File: config.mk
export PLATFORM = asap7
export DESIGN_NAME = multibyte_add_ctrl
export DESIGN_NICKNAME = d
export VERILOG_FILES = /design/src/rtl/multibyte_add_pkg.sv /design/src/rtl/multibyte_add_ctrl_adder.sv /design/src/rtl/multibyte_add_ctrl.sv
export SDC_FILE = /design/constraint.sdc
export NUM_CORES = 1
export LEC_CHECK = 0
export ABC_AREA = 1
export BUFFER_PORTS_ARGS = -buffer_cell BUFx2_ASAP7_75t_R
export CAP_MARGIN = 0
export CELL_PAD_IN_SITES_DETAIL_PLACEMENT = 0
export CELL_PAD_IN_SITES_GLOBAL_PLACEMENT = 1
export CORE_MARGIN = 1
export CORE_UTILIZATION = 51
export CORNER = BC
export CTS_BUF_LIST = BUFx8_ASAP7_75t_R
export DETAILED_ROUTE_END_ITERATION = 6
export PLACE_DENSITY_LB_ADDON = 0.1
export SETUP_SLACK_MARGIN = 40.0
export SYNTH_ARGS = -nofsm -noshare
export SYNTH_HDL_FRONTEND = slang
export SYNTH_SLANG_ARGS = --single-unit
File: constraint.sdc
# times in ps, capacitances in fF
create_clock -name clk -period 710 [get_ports clk]
set_input_delay 142 -clock clk [delete_from_list [all_inputs] [get_ports clk]]
set_output_delay 142 -clock clk [all_outputs]
set_load 0.5 [all_outputs]
File: src/rtl/multibyte_add_pkg.sv
// rtl/multibyte_add_pkg.sv - shared constants for the multi-byte add/sub controller
package multibyte_add_pkg;

    localparam int BYTE_W         = 8;
    localparam int NBYTES_DEFAULT = 4;

    localparam logic [1:0] ST_IDLE = 2'd0;
    localparam logic [1:0] ST_RUN  = 2'd1;
    localparam logic [1:0] ST_DONE = 2'd2;

endpackage

File: src/rtl/multibyte_add_ctrl_adder.sv
// rtl/multibyte_add_ctrl_adder.sv - 8-bit carry-select adder shared by all byte lanes
module carry_select_adder
    import multibyte_add_pkg::*;
(
    input  logic [BYTE_W-1:0] din_a,
    input  logic [BYTE_W-1:0] din_b,
    input  logic              cin,
    output logic [BYTE_W-1:0] sum,
    output logic              cout
);

    localparam int H = BYTE_W / 2;

    logic [H:0] lo;
    logic [H:0] hi0;
    logic [H:0] hi1;

    // Upper nibble is precomputed for both carry values; the low carry only selects.
    assign lo  = {1'b0, din_a[H-1:0]} + {1'b0, din_b[H-1:0]} + {{H{1'b0}}, cin};
    assign hi0 = {1'b0, din_a[BYTE_W-1:H]} + {1'b0, din_b[BYTE_W-1:H]};
    assign hi1 = {1'b0, din_a[BYTE_W-1:H]} + {1'b0, din_b[BYTE_W-1:H]} + {{H{1'b0}}, 1'b1};

    assign sum  = {(lo[H] ? hi1[H-1:0] : hi0[H-1:0]), lo[H-1:0]};
    assign cout = lo[H] ? hi1[H] : hi0[H];

endmodule

File: src/rtl/multibyte_add_ctrl.sv
// rtl/multibyte_add_ctrl.sv - NBYTES-wide add/sub sequenced through one 8-bit adder, LSB first
module multibyte_add_ctrl
    import multibyte_add_pkg::*;
#(
    parameter int NBYTES = NBYTES_DEFAULT
) (
    input  logic                   clk,
    input  logic                   rst,
    input  logic                   start,
    input  logic                   sub,
    input  logic                   cin,
    input  logic [BYTE_W*NBYTES-1:0] a,
    input  logic [BYTE_W*NBYTES-1:0] b,
    output logic                   busy,
    output logic                   done,
    output logic [BYTE_W*NBYTES-1:0] sum,
    output logic                   cout,
    output logic                   ovf
);

    localparam int W     = BYTE_W * NBYTES;
    localparam int IDX_W = $clog2(NBYTES);
    localparam logic [IDX_W-1:0] LAST_IDX = IDX_W'(NBYTES - 1);

    logic [1:0]        state;
    logic [IDX_W-1:0]  idx;
    logic              carry_reg;
    logic [W-1:0]      a_reg;
    logic [W-1:0]      b_reg;
    logic [W-1:0]      sum_reg;
    logic              cout_reg;
    logic              ovf_reg;

    logic [BYTE_W-1:0] add_sum;
    logic              add_cout;

    carry_select_adder u_adder (
        .din_a (a_reg[idx*BYTE_W +: BYTE_W]),
        .din_b (b_reg[idx*BYTE_W +: BYTE_W]),
        .cin   (carry_reg),
        .sum   (add_sum),
        .cout  (add_cout)
    );

    always_ff @(posedge clk or posedge rst) begin
        if (rst) begin
            state     <= ST_IDLE;
            idx       <= '0;
            carry_reg <= 1'b0;
            a_reg     <= '0;
            b_reg     <= '0;
            sum_reg   <= '0;
            cout_reg  <= 1'b0;
            ovf_reg   <= 1'b0;
        end else begin
            case (state)
                ST_IDLE: begin
                    if (start) begin
                        // Subtract is a + ~b + 1, so the borrow lives in the initial carry.
                        a_reg     <= a;
                        b_reg     <= sub ? ~b : b;
                        carry_reg <= sub ? 1'b1 : cin;
                        idx       <= '0;
                        sum_reg   <= '0;
                        state     <= ST_RUN;
                    end
                end
                ST_RUN: begin
                    sum_reg[idx*BYTE_W +: BYTE_W] <= add_sum;
                    carry_reg <= add_cout;
                    if (idx == LAST_IDX) begin
                        idx      <= '0;
                        cout_reg <= add_cout;
                        ovf_reg  <= (a_reg[W-1] == b_reg[W-1]) && (add_sum[BYTE_W-1] != a_reg[W-1]);
                        state    <= ST_DONE;
                    end else begin
                        idx <= idx + 1'b1;
                    end
                end
                ST_DONE: state <= ST_IDLE;
                default: state <= ST_IDLE;
            endcase
        end
    end

    assign busy = (state == ST_RUN) || (state == ST_DONE);
    assign done = (state == ST_DONE);
    assign sum  = sum_reg;
    assign cout = cout_reg;
    assign ovf  = ovf_reg;

endmodule
==> results of run 1 <==
## Yosys cell counts, drive strengths merged
cell,n
INV,104
DFFASRHQN,103
NOR2,98
AO21,70
XOR2,39
BUF,30
AO32,22
NAND2,18
OAI21,16
OAI22,13
AND2,11
AOI22,9
AO22,8
AOI21,6
AO221,5
FA,5
AND3,2
NAND3,2
NOR3,2
OA211,2
OA21,1
OR2,1
TIEHI,1
XNOR2,1
## cell type report
cell class              count  share of cell area, %
flip-flops and latches    103                   39.7
clock inverters             5                  0.326
repair buffers            106                   8.12
multi-input cells         331                   37.9
well taps                  94                   2.79
tie cells                 103                   4.58
clock buffers              10                   1.78
inverters                 104                   4.86
## metal layers
layer	up-vias	GRT usage, %
M1	2080	-
M3	287	17.8
M5	0	3.21
M2	3012	20.6
M6	0	0
M4	70	2.70
M7	-	0
## critical path, cell delays in order, from the launching register on
cell and delay (ps):
DFFASRHQNx1 113, INVx8 33, NOR2x2 33, AO22x1 34, NOR2x1 19, XOR2x2 34, AND2x2 15, AO221x1 22
FAx1 48, INVx1 21, OAI21x1 18, NAND2x2 17, INVx3 9, OAI22x1 10
## power breakdown
part           internal [W]  switching, W  total [W]
clock network     0.0000666     0.0000739   0.000140
logic              0.000377      0.000503   0.000880
registers          0.000353     0.0000954   0.000448
## path summary, 6_finish.rpt
path                         start  slack (ps)        end  cells after the start
setup reg to reg            idx[0]         256     sum[7]                     13
hold reg to reg            sum[28]          40    sum[28]                      1
setup / recovery            idx[0]         256     sum[7]                     13
min in group asynchronous      rst         126  b_reg[31]                      2
hold / removal             sum[28]          40    sum[28]                      1
max in group asynchronous      rst         470  a_reg[22]                      3
## stage by stage
| step | hold slack, ps | instances | utilization, % | total power [W] | cell area, µm² |
|---|---|---|---|---|---|
| 2_1_floorplan | 38.0 | 671 | - | 0.00123 | 88.4 |
| 3_3_place_gp | 39.5 | 840 | 59.1 | 0.00132 | 96.0 |
| 3_5_place_dp | 39.6 | 840 | 59.1 | 0.00133 | 96.0 |
| 4_1_cts | 40.1 | 855 | 60.4 | 0.00147 | 98.1 |
| 5_1_grt | 41.1 | 856 | 60.6 | 0.00152 | 98.4 |
| 6_report | 39.7 | 856 | 60.6 | 0.00147 | 98.4 |
## cell families (layout without fill, tap and decap cells)
group                      after synthesis  in the layout  synth area share [%]
AOI/OAI and AO/OA                      152            152                  19.8
and+or+nand+nor                        134            134                  15.6
buffers and inverters                  134            225                  9.19
DFF                                    103            103                  46.5
xor gates and xnor gates                40             40                  7.67
adders and majority gates                5              5                  1.22
other                                    1            103                0.0521
==> out/results.tsv, run 1 <==
stage	metric	value	unit
floorplan	die_x	14.8	µm
sta	setup_viol	0	
worst_hold_path	hold_path_class	flop to flop	
cts	post_cts_resized	0	
layout	area_growth	17.2	%
sta	setup_slack	256	ps
job	drv_cap	0	
floorplan	die_h	14.8	µm
outcome	status	completed	
pwr	p_leak	45.2	nW
cts	cts_root_buf	BUFx8	
setup_path	cp.required	737	ps
global_route	grt_usage	9.03	%
global_route	grt_pass1_wl	2.60	mm
synthesis	ys_types	36	
layout	antenna_cells	0	
global_route	gr-total-overflow	0	
floorplan	row_count	47	
route	m3RoutedLength	791	µm
cts	clk_pin_slew	15	ps
sta	fmax	2.20	GHz
setup_path	cp-start-kind	flop	
sta	drv_slew	0	
setup_path	crit_fanout	19	
pwr	ir_drop	0.00428	V
setup_path	arrival	481	ps
cts	cts_hold_buf	0	
route	drt_iter0_markers	182	
route	routed.top_layer	M5	
setup_path	crit_type	flop to flop	
layout	layout_common_cells	BUFx2, DFFASRHQNx1, TIEHIx1, INVx1, NOR2x1	
synthesis	synthTopCellsByArea	DFFASRHQNx1, NOR2x1, XOR2x2	
cts	postCtsSetupBuffers	0	
cts	clkLatencyLatePin	43	ps
placement	port_buffers	104	
pwr	p_per_area	14900	nW/µm²
route	drt_pass1_iterations	3	
sta	fin_skew	3.13	ps
placement	dpl.hpwl	1.20	mm
synthesis	synth_seq_area_share	46.5	%
cts	cts_tree	built	
route	via_per_inst	6.37	
layout	regArea	39.0	µm²
synthesis	ys_ff_latch	103	
global_route	grt_pass1_vias	5182	
cts	cts_max_level	3	
floorplan	dieArea	220	µm²
placement	post-place-ws	260	ps
sta	hold_viol	0	
synthesis	syn_area_per_cell	0.148	µm²
route	postRouteAntennaNets	0	
sta	fin_crit_sh	64.0	%
route	wire_per_inst	1.86	µm
floorplan	pin_count	105	
sta	final.setup.tns	0	ps
route	vias	5449	
route	wl_m2	606	µm
route	drc	0	
layout	nFillCells	889	
floorplan	core-area	162	µm²
global_route	grt_max_degree	132	
setup_path	cp-end-kind	flop	
layout	layout-drive-gt1-share	25.7	%
cts	clock_path_buffers	2	
synthesis	synth.yosys.warnings	1	
layout	final_common_cell	BUFx2	
cts	clock-sinks	103	
sta	slew-limit-headroom	41.8	%
placement	place_congestion	0.557	
route	wl_m4	123	µm
cts	cts_buffers	9	
layout	multiInputGateArea	37.3	µm²
sta	rsz0062_at_grt	no	
layout	finish.net_count	832	
floorplan	start_util	51.7	%
synthesis	postSynthCellCount	569	
route	wirelength	1.59	mm
synthesis	yosysTopAreaCell	DFFASRHQNx1	
sta	worstMarginPinSlew	186	ps
sta	period_minus_slack	454	ps
synthesis	yosys.area.top_type_share	46.5	%
synthesis	syn_area	84.0	µm²
No activity file was read; power rests on OpenSTA's default activity.
==> inputs of run 2 (changes only) <==
CORE_UTILIZATION = 47   (was 51)
clock period = 474 ps   (was 710 ps; I/O delays follow)
==> run 2 against run 1 <==
Compared with the run above: register-to-register slack got worse by 190 ps; routed wire length increased by 0.13%; combinational power increased by 52%; critical endpoint is now ovf; non-clock buffer count increased by 2; largest power group unchanged; power increased by 51%; critical path type unchanged; maximum frequency increased by 11%; clock skew increased by 0.29 ps.
==> out/results.tsv, run 2 (synthesis results as in run 1) <==
stage	metric	value	unit
route	drt_pass1_iterations	4	
cts	cts_buffers	9	
sta	drv_slew	0	
setup_path	crit_type	flop to flop	
global_route	grt_max_degree	94	
setup_path	slowest_stage	DFFASRHQNx1	
cts	clock_path_buffers	2	
route	wirelength	1.60	mm
layout	final_common_cell	BUFx2	
sta	fin_crit_sh	86.4	%
route	vias	5474	
setup_path	path_cells	INVx8 -> NOR2x2 -> AO22x1 -> NOR2x1 -> XOR2x2 -> AND2x2 -> AO221x1 -> FAx1 -> INVx1 -> OAI21x1 -> NAND2x2 -> OAI21x1 -> OAI21x1	
floorplan	pin_count	105	
global_route	m4_usage	2.62	%
sta	worstMarginPinSlew	316	ps
route	wire_per_inst	1.85	µm
sta	fmax	2.44	GHz
layout	area_growth	17.7	%
global_route	gr-total-overflow	0	
pwr	switching_share	46.0	%
sta	slew-limit-headroom	1.35	%
sta	hold_viol	0	
setup_path	critPathMaxStageDelay	86	ps
sta	setup_viol	0	
setup_path	arrival	438	ps
cts	cts_hold_buf	0	
floorplan	row_count	49	
floorplan	die_h	15.4	µm
layout	nFillCells	950	
global_route	m2_usage	19.2	%
setup_path	crit_top_cell	OAI21x1	
cts	clk_pin_slew	15	ps
placement	port_buffers	104	
layout	layout-drive-gt1-share	26.3	%
floorplan	start_util	47.6	%
cts	post_cts_resized	0	
pwr	ir_drop	0.00712	V
floorplan	dieArea	236	µm²
cts	cts_max_level	3	
global_route	grt_pass1_vias	5257	
job	drv_cap	0	
cts	cts_tree	built	
route	via_per_inst	6.34	
setup_path	cp-end-kind	flop	
layout	layout_common_cells	BUFx2, DFFASRHQNx1, TIEHIx1, INVx1, NOR2x1	
worst_hold_path	hold_path_class	flop to flop	
floorplan	die_x	15.4	µm
placement	dpl.hpwl	1.20	mm
sta	period_minus_slack	410	ps
sta	rsz0062_at_grt	no	
cts	clock-sinks	103	
pwr	total_power	0.00222	W
global_route	busiest_layer	M2	
cts	cts_root_buf	BUFx8	
sta	fin_hold_ws	39.6	ps
route	postRouteAntennaNets	0	
placement	place_congestion	0.593	
pwr	p_sw	0.00102	W
pwr	p_seq_share	29.4	%
layout	antenna_cells	0	
floorplan	core-area	176	µm²
route	drc	0	
setup_path	cp.required	502	ps
global_route	grt.m3_usage	17.5	%
pwr	pwr-share-comb	60.6	%
pwr	p_int	0.00120	W
cts	postCtsSetupBuffers	0	
route	drt_iter0_markers	194	
cts	clkLatencyLatePin	43	ps
global_route	grt_pass1_wl	2.54	mm
layout	finish.net_count	834	
setup_path	cp-start-kind	flop	
sta	final.setup.tns	0	ps
setup_path	crit_fanout	16	
outcome	status	completed	
pwr	clockPowerShare	10.1	%
pwr	p_per_area	22400	nW/µm²
global_route	grt_usage	8.60	%
sta	fin_skew	3.43	ps
pwr	p_leak	45.4	nW
-- run 2: final timing paths --
check / start / end / slack, ps / cells after the start
min reg2reg: sum[23] / sum[23] / 40 / 1
min: sum[23] / sum[23] / 40 / 1
min in group asynchronous: rst / b_reg[7] / 77 / 2
max in group asynchronous: rst / a_reg[21] / 286 / 3
max: idx[0] / ovf / 64 / 13
max reg2reg: idx[0] / ovf / 64 / 13
-- run 2: per-layer routing --
layer | share of wire, % | routed length [µm] | vias to the layer above
M1 | - | - | 2085
M2 | 37 | 587 | 3051
M3 | 50 | 801 | 275
M4 | 8.6 | 138 | 63
M5 | 4.3 | 68 | 0
M6 | 0 | 0 | 0
M7 | 0 | 0 | -
-- run 2: power groups by stage --
stage                     Sequential [W]  Clock, W  Combinational [W]
final                           0.000651  0.000223            0.00134
after global routing            0.000661  0.000235            0.00140
after CTS                       0.000653  0.000226            0.00134
after detailed placement        0.000660         0            0.00134
after global placement          0.000660         0            0.00132
after floorplan                 0.000640         0            0.00120
-- run 2: metrics by stage --
| step | area (µm²) | util (%) | setup slack, ps | instances |
|---|---|---|---|---|
| after floorplan | 88.4 | - | 128 | 671 |
| after global placement | 96.5 | 54.7 | 76.4 | 847 |
| after detailed placement | 96.5 | 54.7 | 68.2 | 847 |
| after CTS | 98.8 | 56.0 | 65.2 | 863 |
| after global routing | 98.8 | 56.0 | 49.2 | 863 |
| final | 98.8 | 56.0 | 64.2 | 863 |
-- run 2: area by class of cell --
cell class                      count  area (µm²)  area share [%]
Clock buffer                       10        1.75            1.77
Clock inverter                      6       0.525           0.531
Inverter                          104        4.78            4.84
Multi-Input combinational cell    331        37.3            37.7
Sequential cell                   103        39.0            39.5
Tap cell                           98        2.86            2.89
Tie cell                          103        4.51            4.56
Timing Repair Buffer              108        8.05            8.15
-- run 2: worst max-delay path: cells and delay by family, from the launching register on --
| family | cells | cell delay (ps) |
|---|---|---|
| AO/OA/AOI/OAI | 5 | 92 |
| buffers and inverters | 2 | 48 |
| flip-flops | 1 | 86 |
| XOR/XNOR | 1 | 33 |
| adder cells (fa/ha/maj) | 1 | 50 |
| AND/OR/NAND/NOR | 4 | 82 |
==> inputs of run 3 (changes only) <==
==> constraint.sdc (replaced) <==
# times in ps, capacitances in fF
create_clock -name clk -period 474 [get_ports clk]
set_input_delay 47.4 -clock clk [delete_from_list [all_inputs] [get_ports clk]]
set_output_delay 47.4 -clock clk [all_outputs]
set_load 0.5 [all_outputs]
==> run 3 against run 2 <==
Compared with the run above: final area decreased by 0.15%; first-iteration DRC count decreased by 19%; maximum frequency decreased by 0.51%; flip-flop and latch count unchanged; sequential power about the same; via count increased by 0.77%; utilization decreased by 0.083 points; routed wire length increased by 2.4%; count of clock-buffer cells in the layout unchanged; clock power decreased by 2%; combinational power about the same; clock skew increased by 0.62 ps; critical path type unchanged.
==> out/results.tsv, run 3 (synthesis results as in run 1) <==
stage	metric	value	unit
global_route	grt_usage	8.84	%
sta	period_minus_slack	412	ps
floorplan	row_count	49	
sta	fin_hold_ws	14.2	ps
setup_path	critPathMaxStageDelay	86	ps
sta	final.setup.tns	0	ps
layout	final_util	55.9	%
placement	place_congestion	0.604	
cts	cts_max_level	3	
floorplan	dieArea	236	µm²
cts	post_cts_resized	0	
cts	clkLatencyLatePin	44	ps
sta	setup_viol	0	
placement	port_buffers	104	
floorplan	die_h	15.4	µm
pwr	ir_drop	0.00792	V
setup_path	r2r_slack	62	ps
route	wirelength	1.64	mm
cts	cts_buffers	9	
placement	place_inst	847	
sta	worstMarginPinSlew	184	ps
sta	rsz0062_at_grt	no	
layout	antenna_cells	0	
sta	fmax	2.43	GHz
cts	cts_hold_buf	0	
placement	dpl.hpwl	1.22	mm
setup_path	path_cells	INVx8 -> NOR2x2 -> AO22x1 -> NOR2x1 -> XOR2x2 -> AND2x2 -> AO221x1 -> FAx1 -> INVx1 -> OAI21x1 -> NAND2x2 -> INVx3 -> OAI22x1	
setup_path	arrival	439	ps
cts	clk_pin_slew	18	ps
layout	finish.net_count	834	
global_route	gr-total-overflow	0	
layout	layout_common_cells	BUFx2, DFFASRHQNx1, TIEHIx1, INVx1, NOR2x1	
floorplan	core-area	176	µm²
route	vias	5516	
sta	drv_slew	0	
outcome	status	completed	
floorplan	die_x	15.4	µm
global_route	grt_max_degree	96	
cts	cts_tree	built	
route	drt_iter0_markers	158	
setup_path	slowest_stage	DFFASRHQNx1	
floorplan	pin_count	105	
pwr	p_per_area	22400	nW/µm²
setup_path	crit_type	flop to flop	
global_route	grt_pass1_wl	2.64	mm
pwr	p_leak	45.3	nW
route	wire_per_inst	1.89	µm
setup_path	cp.required	501	ps
worst_hold_path	hold_path_class	input port to flop	
setup_path	cp-start-kind	flop	
sta	slew-limit-headroom	42.6	%
cts	postCtsSetupBuffers	0	
route	drt_pass1_iterations	4	
setup_path	cp-end-kind	flop	
sta	hold_viol	0	
layout	layout-drive-gt1-share	26.1	%
layout	instances_no_fill	863	
cts	cts_root_buf	BUFx8	
sta	fin_skew	4.05	ps
route	drc	0	
layout	final_common_cell	BUFx2	
layout	fin_area	98.6	µm²
floorplan	start_util	47.6	%
global_route	grt_pass1_vias	5384	
route	via_per_inst	6.39	
setup_path	crit_fanout	16	
layout	area_growth	17.5	%
setup_path	crit_buf_inv	3	
placement	placed_area	96.5	µm²
cts	clock_path_buffers	2	
setup_path	cp_top_family	flip-flops	
route	postRouteAntennaNets	0	
job	drv_cap	0	
cts	clock-sinks	103	
sta	fin_crit_sh	86.9	%
==> run 3: layout make-up <==
cell class / instances / area (µm²)
Clock buffer: 10 / 1.75
Clock inverter: 6 / 0.437
Fill cell: 1003 / 77.8
Inverter: 104 / 4.78
Multi-Input combinational cell: 331 / 37.3
Sequential cell: 103 / 39.0
Tap cell: 98 / 2.86
Tie cell: 103 / 4.51
Timing Repair Buffer: 108 / 7.99
==> run 3: worst register-to-register path: cells and delay by family, from the launching register on <==
kind                     cells  stage delay, ps
AND/OR/NAND/NOR              4              87
adder cells (fa/ha/maj)      1              48
flip-flops                   1              86
AO/OA/AOI/OAI                4              84
buffers and inverters        3              59
XOR/XNOR                     1              34
==> run 3: worst paths after layout <==
check / start / endpoint / cells past startpoint
min in group asynchronous: rst / b_reg[1] / 2
min: a[4] / a_reg[4] / 2
min reg2reg: sum[23] / sum[23] / 1
max reg2reg: idx[0] / sum[15] / 13
max in group asynchronous: rst / a_reg[10] / 3
max: idx[0] / sum[15] / 13
==> run 3: through the flow <==
step / setup slack [ps] / power [W]
after floorplan: 128 / 0.00184
after global placement: 76.5 / 0.00198
after detailed placement: 70.5 / 0.00200
after CTS: 67.5 / 0.00221
after global routing: 49.4 / 0.00229
final: 62.1 / 0.00221
==> run 3: metal layers <==
metal / track usage [%] / routed length, µm
M5: 3.10 / 69
M6: 0 / 0
M2: 19.7 / 605
M7: 0 / 0
M4: 2.28 / 133
M3: 18.1 / 827
==> run 3: where the power goes <==
group          total, W  internal (W)  leakage (nW)  switching, W
Clock          0.000218      0.000102          1.82      0.000116
Sequential     0.000652      0.000528          11.6      0.000124
Combinational   0.00134      0.000560          31.9      0.000777
Total           0.00221       0.00119          45.3       0.00102
